===== src/rtl/hazard_pkg.sv =====
// hazard_pkg: shared state encoding and register constants for the hazard/stall sequencer
package hazard_pkg;
    typedef enum logic {RUN = 1'b0, BR_STALL = 1'b1} state_t;
    localparam logic [4:0] REG_ZERO = 5'd0;
endpackage


===== src/rtl/sat_counter.sv =====
// sat_counter: saturating up-counter with asynchronous active-low clear
module sat_counter #(
    parameter int W = 16
) (
    input  logic         clk,
    input  logic         rst_n,
    input  logic         inc,
    output logic [W-1:0] q
);
    always_ff @(posedge clk or negedge rst_n)
        if (!rst_n) q <= '0;
        else if (inc && !(&q)) q <= q + 1'b1;
endmodule


===== src/rtl/hazard_stall_ctrl.sv =====
// hazard_stall_ctrl: per-cycle advance/hold/bubble control for the 5-stage pipeline
module hazard_stall_ctrl
    import hazard_pkg::*;
#(
    parameter int CNT_W       = 16,
    parameter int MEM_TIMEOUT = 64,
    parameter int WAIT_W      = 8
) (
    input  logic             clk,
    input  logic             rst_n,
    input  logic [4:0]       RsIFID,
    input  logic [4:0]       RtIFID,
    input  logic             branch_id,
    input  logic             branch_taken,
    input  logic             jump_id,
    input  logic [4:0]       RdIDEX,
    input  logic             RegWriteIDEX,
    input  logic             MemReadIDEX,
    input  logic             mem_req,
    input  logic             mem_ready,
    output logic             pc_en,
    output logic             ifid_en,
    output logic             idex_en,
    output logic             exmem_en,
    output logic             ifid_flush,
    output logic             idex_flush,
    output logic             memwb_flush,
    output logic             state_o,
    output logic             mem_timeout,
    output logic [CNT_W-1:0] stall_cnt,
    output logic [CNT_W-1:0] flush_cnt
);
    localparam logic [WAIT_W-1:0] WAIT_MAX = WAIT_W'(MEM_TIMEOUT);

    state_t state, nextState;
    logic [WAIT_W-1:0] waitCnt;
    logic freeze, match, loadUse, branchAlu, redirect, stall;

    assign freeze    = mem_req && !mem_ready;
    assign match     = (RdIDEX != REG_ZERO) && (RdIDEX == RsIFID || RdIDEX == RtIFID);
    assign loadUse   = MemReadIDEX && match;
    assign branchAlu = branch_id && RegWriteIDEX && !MemReadIDEX && match;
    assign redirect  = jump_id || (branch_id && branch_taken);
    // a freeze masks every lower-priority hazard, including a pending BR_STALL cycle
    assign stall     = !freeze && (state == BR_STALL || loadUse || branchAlu);

    always_ff @(posedge clk or negedge rst_n)
        if (!rst_n) state <= RUN;
        else state <= nextState;

    always_comb begin
        nextState = freeze ? state :
                    (state == RUN && loadUse && branch_id) ? BR_STALL : RUN;
    end

    always_comb begin
        pc_en       = rst_n && !freeze && !stall;
        ifid_en     = rst_n && !freeze && !stall;
        idex_en     = rst_n && !freeze;
        exmem_en    = rst_n && !freeze;
        ifid_flush  = rst_n && !freeze && !stall && redirect;
        idex_flush  = rst_n && stall;
        memwb_flush = rst_n && freeze;
        state_o     = state;
    end

    always_ff @(posedge clk or negedge rst_n)
        if (!rst_n) begin
            waitCnt     <= '0;
            mem_timeout <= 1'b0;
        end else begin
            waitCnt <= !freeze ? '0 : (waitCnt == WAIT_MAX) ? waitCnt : waitCnt + 1'b1;
            if (freeze && waitCnt == WAIT_MAX - 1'b1) mem_timeout <= 1'b1;
        end

    sat_counter #(.W(CNT_W)) uStallCnt (.clk(clk), .rst_n(rst_n), .inc(stall), .q(stall_cnt));
    sat_counter #(.W(CNT_W)) uFlushCnt (.clk(clk), .rst_n(rst_n), .inc(ifid_flush), .q(flush_cnt));
endmodule


===== config.mk =====
export PLATFORM = ihp-sg13g2
export DESIGN_NAME = hazard_stall_ctrl
export DESIGN_NICKNAME = d
export VERILOG_FILES = /design/src/rtl/hazard_pkg.sv /design/src/rtl/sat_counter.sv /design/src/rtl/hazard_stall_ctrl.sv
export SDC_FILE = /design/constraint.sdc
export NUM_CORES = 1
export LEC_CHECK = 0
export BUFFER_PORTS_ARGS = -buffer_cell sg13g2_buf_1
export CAP_MARGIN = 10
export CORE_MARGIN = 18
export CORE_UTILIZATION = 31
export DETAILED_ROUTE_END_ITERATION = 7
export SETUP_SLACK_MARGIN = 0.15
export SKIP_LAST_GASP = 1
export SYNTH_ARGS = -nofsm -noshare
export SYNTH_HDL_FRONTEND = slang
export SYNTH_SLANG_ARGS = --single-unit

===== constraint.sdc =====
create_clock -name clk -period 2.02 [get_ports clk]
set_clock_uncertainty 0.15 [all_clocks]
set_input_delay 0.606 -clock clk [delete_from_list [all_inputs] [get_ports clk]]
set_output_delay 0.606 -clock clk [all_outputs]
set_load 0.01 [all_outputs]

* Yosys cells after proc, flatten, opt, wreduce, memory -nomap -nowiden
Cells that the tools add are included.
Storage, ports and cells: flip-flop bits (word level) 42, input bits 24, output and inout bits 41, logic and storage cells 48
Operators by class: add/subtract/negate cells 3, equal/unequal tests 5, mux-type cells 3, bitwise operators 1, reduce and logical (&&, ||, !) cells 31
Operator list (count):
- adder 16 x 1 -> 16 bit (second input constant) | 2
- AND reduction 16 bit | 2
- logical AND 1 bit | 18
- two-way mux 8 bit | 2
- == test 5 bit | 2
- adder 8 x 1 -> 8 bit (second input constant) | 1
- == test 8 x 6 -> 1 bit (second input constant) | 1
- == test 8 x 7 -> 1 bit (second input constant) | 1
- zero test 1 bit | 6
- nonzero test 5 bit | 1
- logical OR 1 bit | 4
- inequality test 2 bit (second input constant) | 1
- two-way mux 1 bit | 1
- NOT 1 bit | 1

* Logic depth before layout (Yosys ltp)
Gate-level depths: netlist (run 1).
word-level depth 11, mapped depth 8, mapped depth without buffers 6

* By module
Synthesis (run 1) repeated with hierarchy kept, for this count alone.
Second synthesis, totals: cell total of the unflattened synthesis 215, area total of the unflattened synthesis 3841.0 um2
By module, submodules not included:
- sat_counter | cells each 70, sequential area each 783.8 um2, instances 2, area an instance 1335.4 um2
- hazard_stall_ctrl | cells each 75, sequential area each 489.9 um2, instances 1, area an instance 1170.3 um2

* Worst setup path after synthesis (run 1)
No wires, ideal clock.
kind input -> output, start point in RdIDEX[2], end point out pc_en, data arrival time 1.428 ns, stages on the path 6, setup slack -0.164 ns, required time 1.264 ns, cell sequence nor4_2 -> a221oi_1 -> a22oi_1 -> nor2_1 -> nor3_1 -> buf_1
On the way: longest elaborated chain between the ends 9
Ends and longest elaborated chain:
- start, declared | line hazard_stall_ctrl.sv:16 | input logic [4:0] RdIDEX,
- == test 5 bit | line hazard_stall_ctrl.sv:40 | assign match = (RdIDEX != REG_ZERO) && (RdIDEX == RsIFID || RdIDEX == RtIFID);
- logical OR 1 bit | line hazard_stall_ctrl.sv:40
- logical AND 1 bit (*) | line hazard_stall_ctrl.sv:40
- logical AND 1 bit | line hazard_stall_ctrl.sv:41 | assign loadUse = MemReadIDEX && match;
- logical OR 1 bit | line hazard_stall_ctrl.sv:45 | assign stall = !freeze && (state == BR_STALL || loadUse || branchAlu);
- logical OR 1 bit (*) | line hazard_stall_ctrl.sv:45
- logical AND 1 bit (*) | line hazard_stall_ctrl.sv:45
- zero test 1 bit (*)
- logical AND 1 bit (*)
- end, declared | line hazard_stall_ctrl.sv:21 | output logic pc_en,
Mark *: on every way between the ends. The rest lies on a longest branch, timed or not.

* Worst setup path after layout (run 1)
start point in RdIDEX[0], end point out ifid_flush
On the way: longest elaborated chain between the ends 10
Ends and longest elaborated chain:
- == test 5 bit | line hazard_stall_ctrl.sv:40
- logical OR 1 bit | line hazard_stall_ctrl.sv:40
- logical AND 1 bit (*) | line hazard_stall_ctrl.sv:40
- logical AND 1 bit | line hazard_stall_ctrl.sv:41
- logical OR 1 bit | line hazard_stall_ctrl.sv:45
- logical OR 1 bit (*) | line hazard_stall_ctrl.sv:45
- logical AND 1 bit (*) | line hazard_stall_ctrl.sv:45
- zero test 1 bit (*) | line hazard_stall_ctrl.sv:61 | ifid_flush = rst_n && !freeze && !stall && redirect;
- logical AND 1 bit (*) (2 in a row) | line hazard_stall_ctrl.sv:61
- end, declared | line hazard_stall_ctrl.sv:25 | output logic ifid_flush,
Marked as above.

==> results summary, run 1 <==
The run finished, with violations left. The checks that failed: setup timing. The number of cells produced by synthesis is 225.

Once detailed placement completed, the half-perimeter wirelength came to 6240 µm. The synthesis warning total is 1. STA puts the critical path data required time at 1.26 ns.

The count of final hold-check violations is 0. Across all setup checks in the final design, the least slack found is -0.229 ns. The placement-stage worst setup slack is -0.275 ns.

Yosys attributes the largest share of cell area to sg13g2_dfrbpq_1 51%, sg13g2_xnor2_1 8.3%, sg13g2_xor2_1 6.5%. Summing over every cut layer, the via total after detailed routing is 1829. The maximum clock frequency is 0.445 GHz.

The stage delay of the slowest cell on the critical path is 0.18 ns. In the finished design, the share of the clock period the worst path needs comes to 1.11. The number of nets at the end of the flow is 348. The overall track demand over capacity in global routing is 0.0499. Summed over all layers, the global routing overflow is 0.

The most frequent cell on the critical path is sg13g2_buf_8. The area of the mapped netlist came out at 0.00402 mm². In this run the horizontal extent of the chip is 150 µm. Setup repair after global routing could not meet its margin everywhere.

The number of nets still failing antenna checks after routing came out at 0. The final standard cell count with taps included and fillers excluded came out at 328. The startpoint identified for the worst register-to-register timing path is uFlushCnt.q[1]. The initial utilization of the core area, before any placement, comes to 0.323. The number of inserted diodes came out at 0. In this run, CTS created clock tree buffers numbering 9. The post-detailed-route wirelength per cell came out at 24.8 µm. The most critical setup path has its startpoint at RdIDEX[0]. The number of max-fanout violations in the final report is 0. The number of remaining DRC errors is 0.

The synthesized netlist net count came out at 249. The most frequent standard cell in the layout excluding fill and tap cells is sg13g2_buf_1. The die is 150 µm tall.

The number of distinct standard cells referenced by the synthesized netlist is 32. The data arrival time of the worst path is 1.49 ns. For this design, the sink count on the clock tree is 42. Clock tree synthesis selected as its root buffer the cell sg13g2_buf_4. The final-report setup violation count is 4. Counting flops and latches in the post-synthesis netlist gives 42.

The number of global-route vias before repair came out at 1914. The max-slew violation total from the final report came out at 0. The total power of the final layout came out at 2.01 mW. The cell family with the largest share of critical-path delay is compound AO/OA/AOI/OAI gates. The instance count after placement with tap cells included is 304. The total placed instance area is 0.00459 mm². The total number of cells along the worst setup path is 8. The first global-routing pass estimated 12200 µm of wire. For the pin with the worst max-slew slack, the measured transition is 0.263 ns. The total detailed-routing wirelength is 8150 µm.

The die covers 0.0225 mm². The count of routing violations after the opening detailed-route iteration is 78. At the end of routability-driven placement, the weighted congestion stood at 0.578.

Across the VDD grid, the largest voltage drop is 3460 µV. The worst slew margin relative to its limit came out at 0.895. The fraction of the core area covered by cells at the end of the flow came out at 0.415. The register-to-register setup slack is 0.39 ns. The clock-pin slew on the worst setup and hold paths is 0.04 ns. The buffers plus inverters on the worst setup path is 4. The area growth from synthesis to layout is 28.1%. Dividing total power by cell area gives a power density of 391 mW/mm². The number of detailed-route iterations in the first pass is 4. The count of port buffers added during placement came out at 64. The number of antenna violations at the first check in global routing came out at 0. The share of the synthesized area in the top cell type is 0.512. STA classifies the critical path endpoint as a primary output.

The later pin in the worst-skew pair is clocked with a latency of 0.23 ns. The clock period minus final worst setup slack came out at 2.25 ns. After floorplanning, the core was divided into 29 placement rows. Across the placement rows, the number of tap cells is 0. The total area inside the core boundary comes to 0.0124 mm².

The number of cells on the worst reg-to-reg path is 7. The startpoint kind of the worst setup timing path is a primary input. The post-synthesis sequential area ratio is 0.512. The synthesized area per cell came out at 17.9 µm². The share of post-route cells with drive strength above 1 came out at 0.174. Leaving out fill and tap cells, the most frequent cells in the layout are 75 x sg13g2_buf_1, 42 x sg13g2_dfrbpq_1, 23 x sg13g2_xnor2_1. The hold-fix buffer count after cts is 0. The tightest min-delay check is of the reg -> reg type. The end of the worst register-to-register path is uFlushCnt.q[11]. The total I/O pin count is 65. The slowest stage of the critical path is the sg13g2_nor4_2 cell.

The worst setup path is of the in -> out kind. The largest net degree at the start of global routing came out at 9. The static leakage power came out at 476 nW. The number of vias per cell after detailed routing is 5.58. The maximum fanout along the worst path came out at 3.

Summing all non-filler instances in the final layout gives an area of 0.00515 mm². The H-tree generated during clock tree synthesis spans 3 levels. TritonCTS built the clock tree. The hold-critical path depth is 1. Summed over all instances, the cell type with the most area after synthesis is sg13g2_dfrbpq_1. The number of max-cap violations came out at 0. The most critical setup path has its endpoint at ifid_flush. Traced cell by cell, the critical path runs through buf_16, nor4_2, a221oi_1, a22oi_1, o21ai_1, buf_8, inv_4, buf_8. The clock passes through at most 2 buffers.
[sequential cells by signal, indices dropped and copies added (netlist names)]
register / count
uStallCnt.q: 16
uFlushCnt.q: 16
mem_timeout: 1
waitCnt: 8
state_o: 1
[synthesized netlist by cell type, drive strengths merged]
| cell | instances |
|---|---|
| nor4 | 14 |
| inv | 15 |
| and3 | 1 |
| nor2b | 3 |
| buf | 8 |
| nor2 | 15 |
| a22oi | 1 |
| and4 | 2 |
| nand2 | 18 |
| or3 | 1 |
| mux2 | 2 |
| a21oi | 4 |
| xnor2 | 23 |
| a221oi | 2 |
| dfrbpq | 42 |
| nand3 | 14 |
| or2 | 7 |
| xor2 | 18 |
| nand3b | 1 |
| nor3 | 10 |
| o21ai | 4 |
| a21o | 4 |
| nand4 | 8 |
| and2 | 5 |
| nand2b | 3 |
[power by group]
group | switching (mW) | internal (mW)
Clock | 0.193 | 0.173
Combinational | 0.163 | 0.146
Sequential | 0.0632 | 1.27
[metrics by stage]
step | TNS, ns | hold WS, ns
after floorplan | -0.265 | 0.129
after global placement | -2.55 | 0.131
after detailed placement | -3.52 | 0.129
after CTS | -0.712 | 0.142
after global routing | -1.07 | 0.151
final | -0.815 | 0.138
[logic make-up (layout without fill, tap and decap cells)]
family,after synthesis,in the layout,share of synthesized area
buffers and inverters,23,126,0.0429
multiplexers,2,2,0.00903
XOR/XNOR,41,41,0.148
AO/OA/AOI/OAI,15,15,0.0420
flip-flops,42,42,0.512
AND/OR/NAND/NOR,102,102,0.246
[worst min path at each step]
stage	endpoint	start	slack (ns)
after floorplan	waitCnt[0]	waitCnt[0]	0.13
after global placement	uFlushCnt.q[5]	uFlushCnt.q[5]	0.13
after detailed placement	uFlushCnt.q[1]	uFlushCnt.q[1]	0.13
after CTS	uFlushCnt.q[1]	uFlushCnt.q[1]	0.14
after global routing	uFlushCnt.q[1]	uFlushCnt.q[1]	0.15
final	uFlushCnt.q[1]	uFlushCnt.q[1]	0.14
[final cells by class]
class | count | area [µm²]
Clock buffer | 9 | 131
Clock inverter | 6 | 32.7
Fill cell | 784 | 7270
Inverter | 15 | 90.7
Multi-Input combinational cell | 160 | 1900
Sequential cell | 42 | 2060
Timing Repair Buffer | 96 | 940
[layer usage]
metal,wire length (µm),share of wire,vias up,global-route usage
Metal3,3660,0.45,18,0.0782
Metal4,69,0.0085,0,0
Metal5,0,0,-,0
Metal2,4420,0.54,812,0.127
Metal1,-,-,999,-
[what timing repair did]
action                                  in CTS  in global routing
gates cloned                                 0                  0
endpoints found under the setup margin      17                 35
pin swaps                                    5                 20
gates resized for setup                     26                 20
setup buffers                                2                  7
Note: power is estimated with default switching activity, not from simulation.
==> run 2, diff against run 1 <==
--- a/config.mk
+++ b/config.mk
@@ -11,6 +11,7 @@
 export CORE_UTILIZATION = 31
 export DETAILED_ROUTE_END_ITERATION = 7
 export SETUP_SLACK_MARGIN = 0.15
+export SKIP_CTS_REPAIR_TIMING = 1
 export SKIP_LAST_GASP = 1
 export SYNTH_ARGS = -nofsm -noshare
 export SYNTH_HDL_FRONTEND = slang
==> results summary, run 2 (same netlist as run 1, synthesis figures left out) <==
The part of the power in combinational logic came out at 0.152. The total power divided by cell area came out at 395 mW/mm². The critical path in this run is classified as in -> out. The total I/O pin count is 65.

The clock net in this run drives a total of 42 sinks. Entering global routing, the biggest net connects 9 pins. Across the placement rows, the number of tap cells is 0.

The number of antenna diodes in the final layout is 0. The static leakage power is 477 nW. Counting along the longest clock path gives a buffer depth of 2. The number of max-cap violations came out at 0.

The worst min-delay path category is reg -> reg. Of the total power, the share spent switching nets is 0.208. At the pin with the least slew margin, the transition time is 0.263 ns. Along the worst path, the maximum fanout reaches 4.

In the post-route analysis, the smallest setup slack over all paths is -0.238 ns. The routed design uses 3620 µm of Metal3 wire. The first-pass GRT wire length came out at 12000 µm. The wire length the detailed router placed on Metal2 came out at 4330 µm. The clock period minus final worst setup slack is 2.26 ns. Data on the critical path is required at its endpoint by 1.26 ns.

The worst setup path is captured at a primary output. The detailed placement HPWL is 6240 µm. The hold-critical path depth is 1. The core area came out at 0.0124 mm². The die footprint is 0.0225 mm². The endpoint identified for the worst register-to-register timing path is uFlushCnt.q[14]. Leaving out fill and tap cells, the most frequent cell in the layout is sg13g2_buf_1. The number of max-fanout violations in the final report came to 0. The max-slew violation total from the final report is 0. The worst slew margin relative to its limit is 0.895. The clock group share of total power is 0.182. TritonCTS created 9 clock buffers. The run finished, with violations left. The register-to-register setup slack is 0.44 ns. The die boundary width is 150 µm. The synthesis-to-layout area growth came out at 26.6%. The global-route track usage on Metal3 is 0.0784.

TritonCTS built the clock tree. Across the VDD grid, the largest voltage drop is 3450 µV. STA classifies the critical path startpoint as a primary input. For this run, the share of the core covered by cells in the final layout is 0.410. The die is 150 µm tall.

The number of detailed-route iterations in the first pass is 5. The total placed instance area is 0.00459 mm². The share of the clock period used by the worst path is 1.12.

The number of global-route vias before repair came out at 1908. The internal power of the cells totals 1.59 mW. The maximum clock frequency is 0.443 GHz. The number of nets still failing antenna checks after routing came out at 0.

The startpoint identified for the worst hold timing path is uFlushCnt.q[1]. The clock-pin slew on the worst setup and hold paths is 0.04 ns. The via count came out at 1804. The row count came out at 29. The share of post-route cells with drive strength above 1 came out at 0.158. The top cell types in the final layout, fill and taps aside, are 72 x sg13g2_buf_1, 42 x sg13g2_dfrbpq_1, 23 x sg13g2_xnor2_1. The startpoint of the worst-slack reg-to-reg timing path is uFlushCnt.q[1]. The path with the worst hold slack has its endpoint at uFlushCnt.q[1]. The global routing stage identified its most utilized layer as Metal2. Setup repair after global routing could not meet its margin everywhere.

The count of port buffers added during placement came out at 64. The final reports fail on setup timing. After detailed routing, the average wire length per cell comes to 24.8 µm. The total global routing overflow is 0.

The count of routing violations after the opening detailed-route iteration is 90. The data arrival time of the worst path came out at 1.50 ns. Setup violations remaining at the end of the flow were counted as 4. The number of antenna violations at the first check in global routing is 0. For this run, global-route usage on Metal4 was measured as 0. After the last flow step, the layout net total stands at 343. The total detailed-routing wirelength came out at 8020 µm. In the global route stage, overall resource usage came out at 0.0490.

The Metal2 demand-to-capacity share in global routing came out at 0.122. The finished cells cover 0.00509 mm². In the detailed route, the total length drawn on Metal4 is 71 µm. The number of vias per cell after detailed routing came out at 5.59.

The net switching power figure came out at 417 µW. The maximum level of the CTS H-tree is 3. In the routed design, unresolved DRC markers number 0.

The number of cells on the worst reg-to-reg path is 6. At the later pin of the worst-skew pair, clock insertion delay measures 0.23 ns. The count of final hold-check violations is 0.

The initial core utilization is 0.323. In the final layout, the registers with the most flip-flops are uFlushCnt.q: 16 flops, uStallCnt.q: 16 flops, waitCnt: 8 flops. The final weighted congestion of routability-driven global placement came out at 0.578.

The library cell used as clock root buffer is sg13g2_buf_4. The share of total power dissipated in sequential elements is 0.666.
## run 2: cell count changes in the layout (fill, tap and decap cells not counted), sizes merged
| cell | change |
|---|---|
| buf | -5 |
## run 2: routing by layer
layer | up-vias | share of wire
Metal5 | - | 0
Metal3 | 20 | 0.45
Metal4 | 0 | 0.0088
Metal1 | 994 | -
Metal2 | 790 | 0.54
## run 2: area by class of cell
cell class | count | area (µm²)
sequential | 42 | 2060
clock inverter | 6 | 32.7
fill | 792 | 7330
multi-input combinational | 160 | 1880
inverter | 15 | 88.9
clock buffer | 9 | 131
timing repair buffer | 91 | 893
## run 2: how the worst max path moves through the flow
stage | to | slack, ns | start | depth (start not counted)
floorplan | ifid_flush | -0.13 | RdIDEX[4] | 6
global placement | ifid_flush | -0.23 | RdIDEX[4] | 8
detailed placement | idex_flush | -0.27 | RdIDEX[4] | 8
CTS | idex_flush | -0.27 | RdIDEX[4] | 8
global route | ifid_flush | -0.27 | RtIFID[1] | 8
finish | ifid_flush | -0.24 | RdIDEX[4] | 8
## run 2: power groups by stage
stage / clock (mW) / sequential [mW] / combinational [mW]
2_1_floorplan: 0 / 1.37 / 0.128
3_5_place_dp: 0 / 1.35 / 0.279
6_report: 0.365 / 1.34 / 0.305
4_1_cts: 0.380 / 1.34 / 0.281
5_1_grt: 0.418 / 1.35 / 0.339
3_3_place_gp: 0 / 1.35 / 0.274
## run 2: through the flow
stage               TNS, ns  power (mW)  hold slack (ns)  setup slack (ns)  cells
finish               -0.800        2.01            0.136            -0.238    323
global placement      -2.55        1.62            0.131            -0.230    304
floorplan            -0.265        1.50            0.129            -0.127    225
global route          -1.02        2.11            0.151            -0.268    323
CTS                  -0.972        2.00            0.142            -0.271    319
detailed placement    -3.52        1.63            0.129            -0.275    304
## run 2: worst max-delay path, stage by stage
cell and delay [ns]:
sg13g2_buf_8 0.06, sg13g2_or2_1 0.10, sg13g2_a221oi_1 0.15, sg13g2_a22oi_1 0.17, sg13g2_o21ai_1 0.20, sg13g2_buf_8 0.13
sg13g2_inv_4 0.02, sg13g2_buf_8 0.07
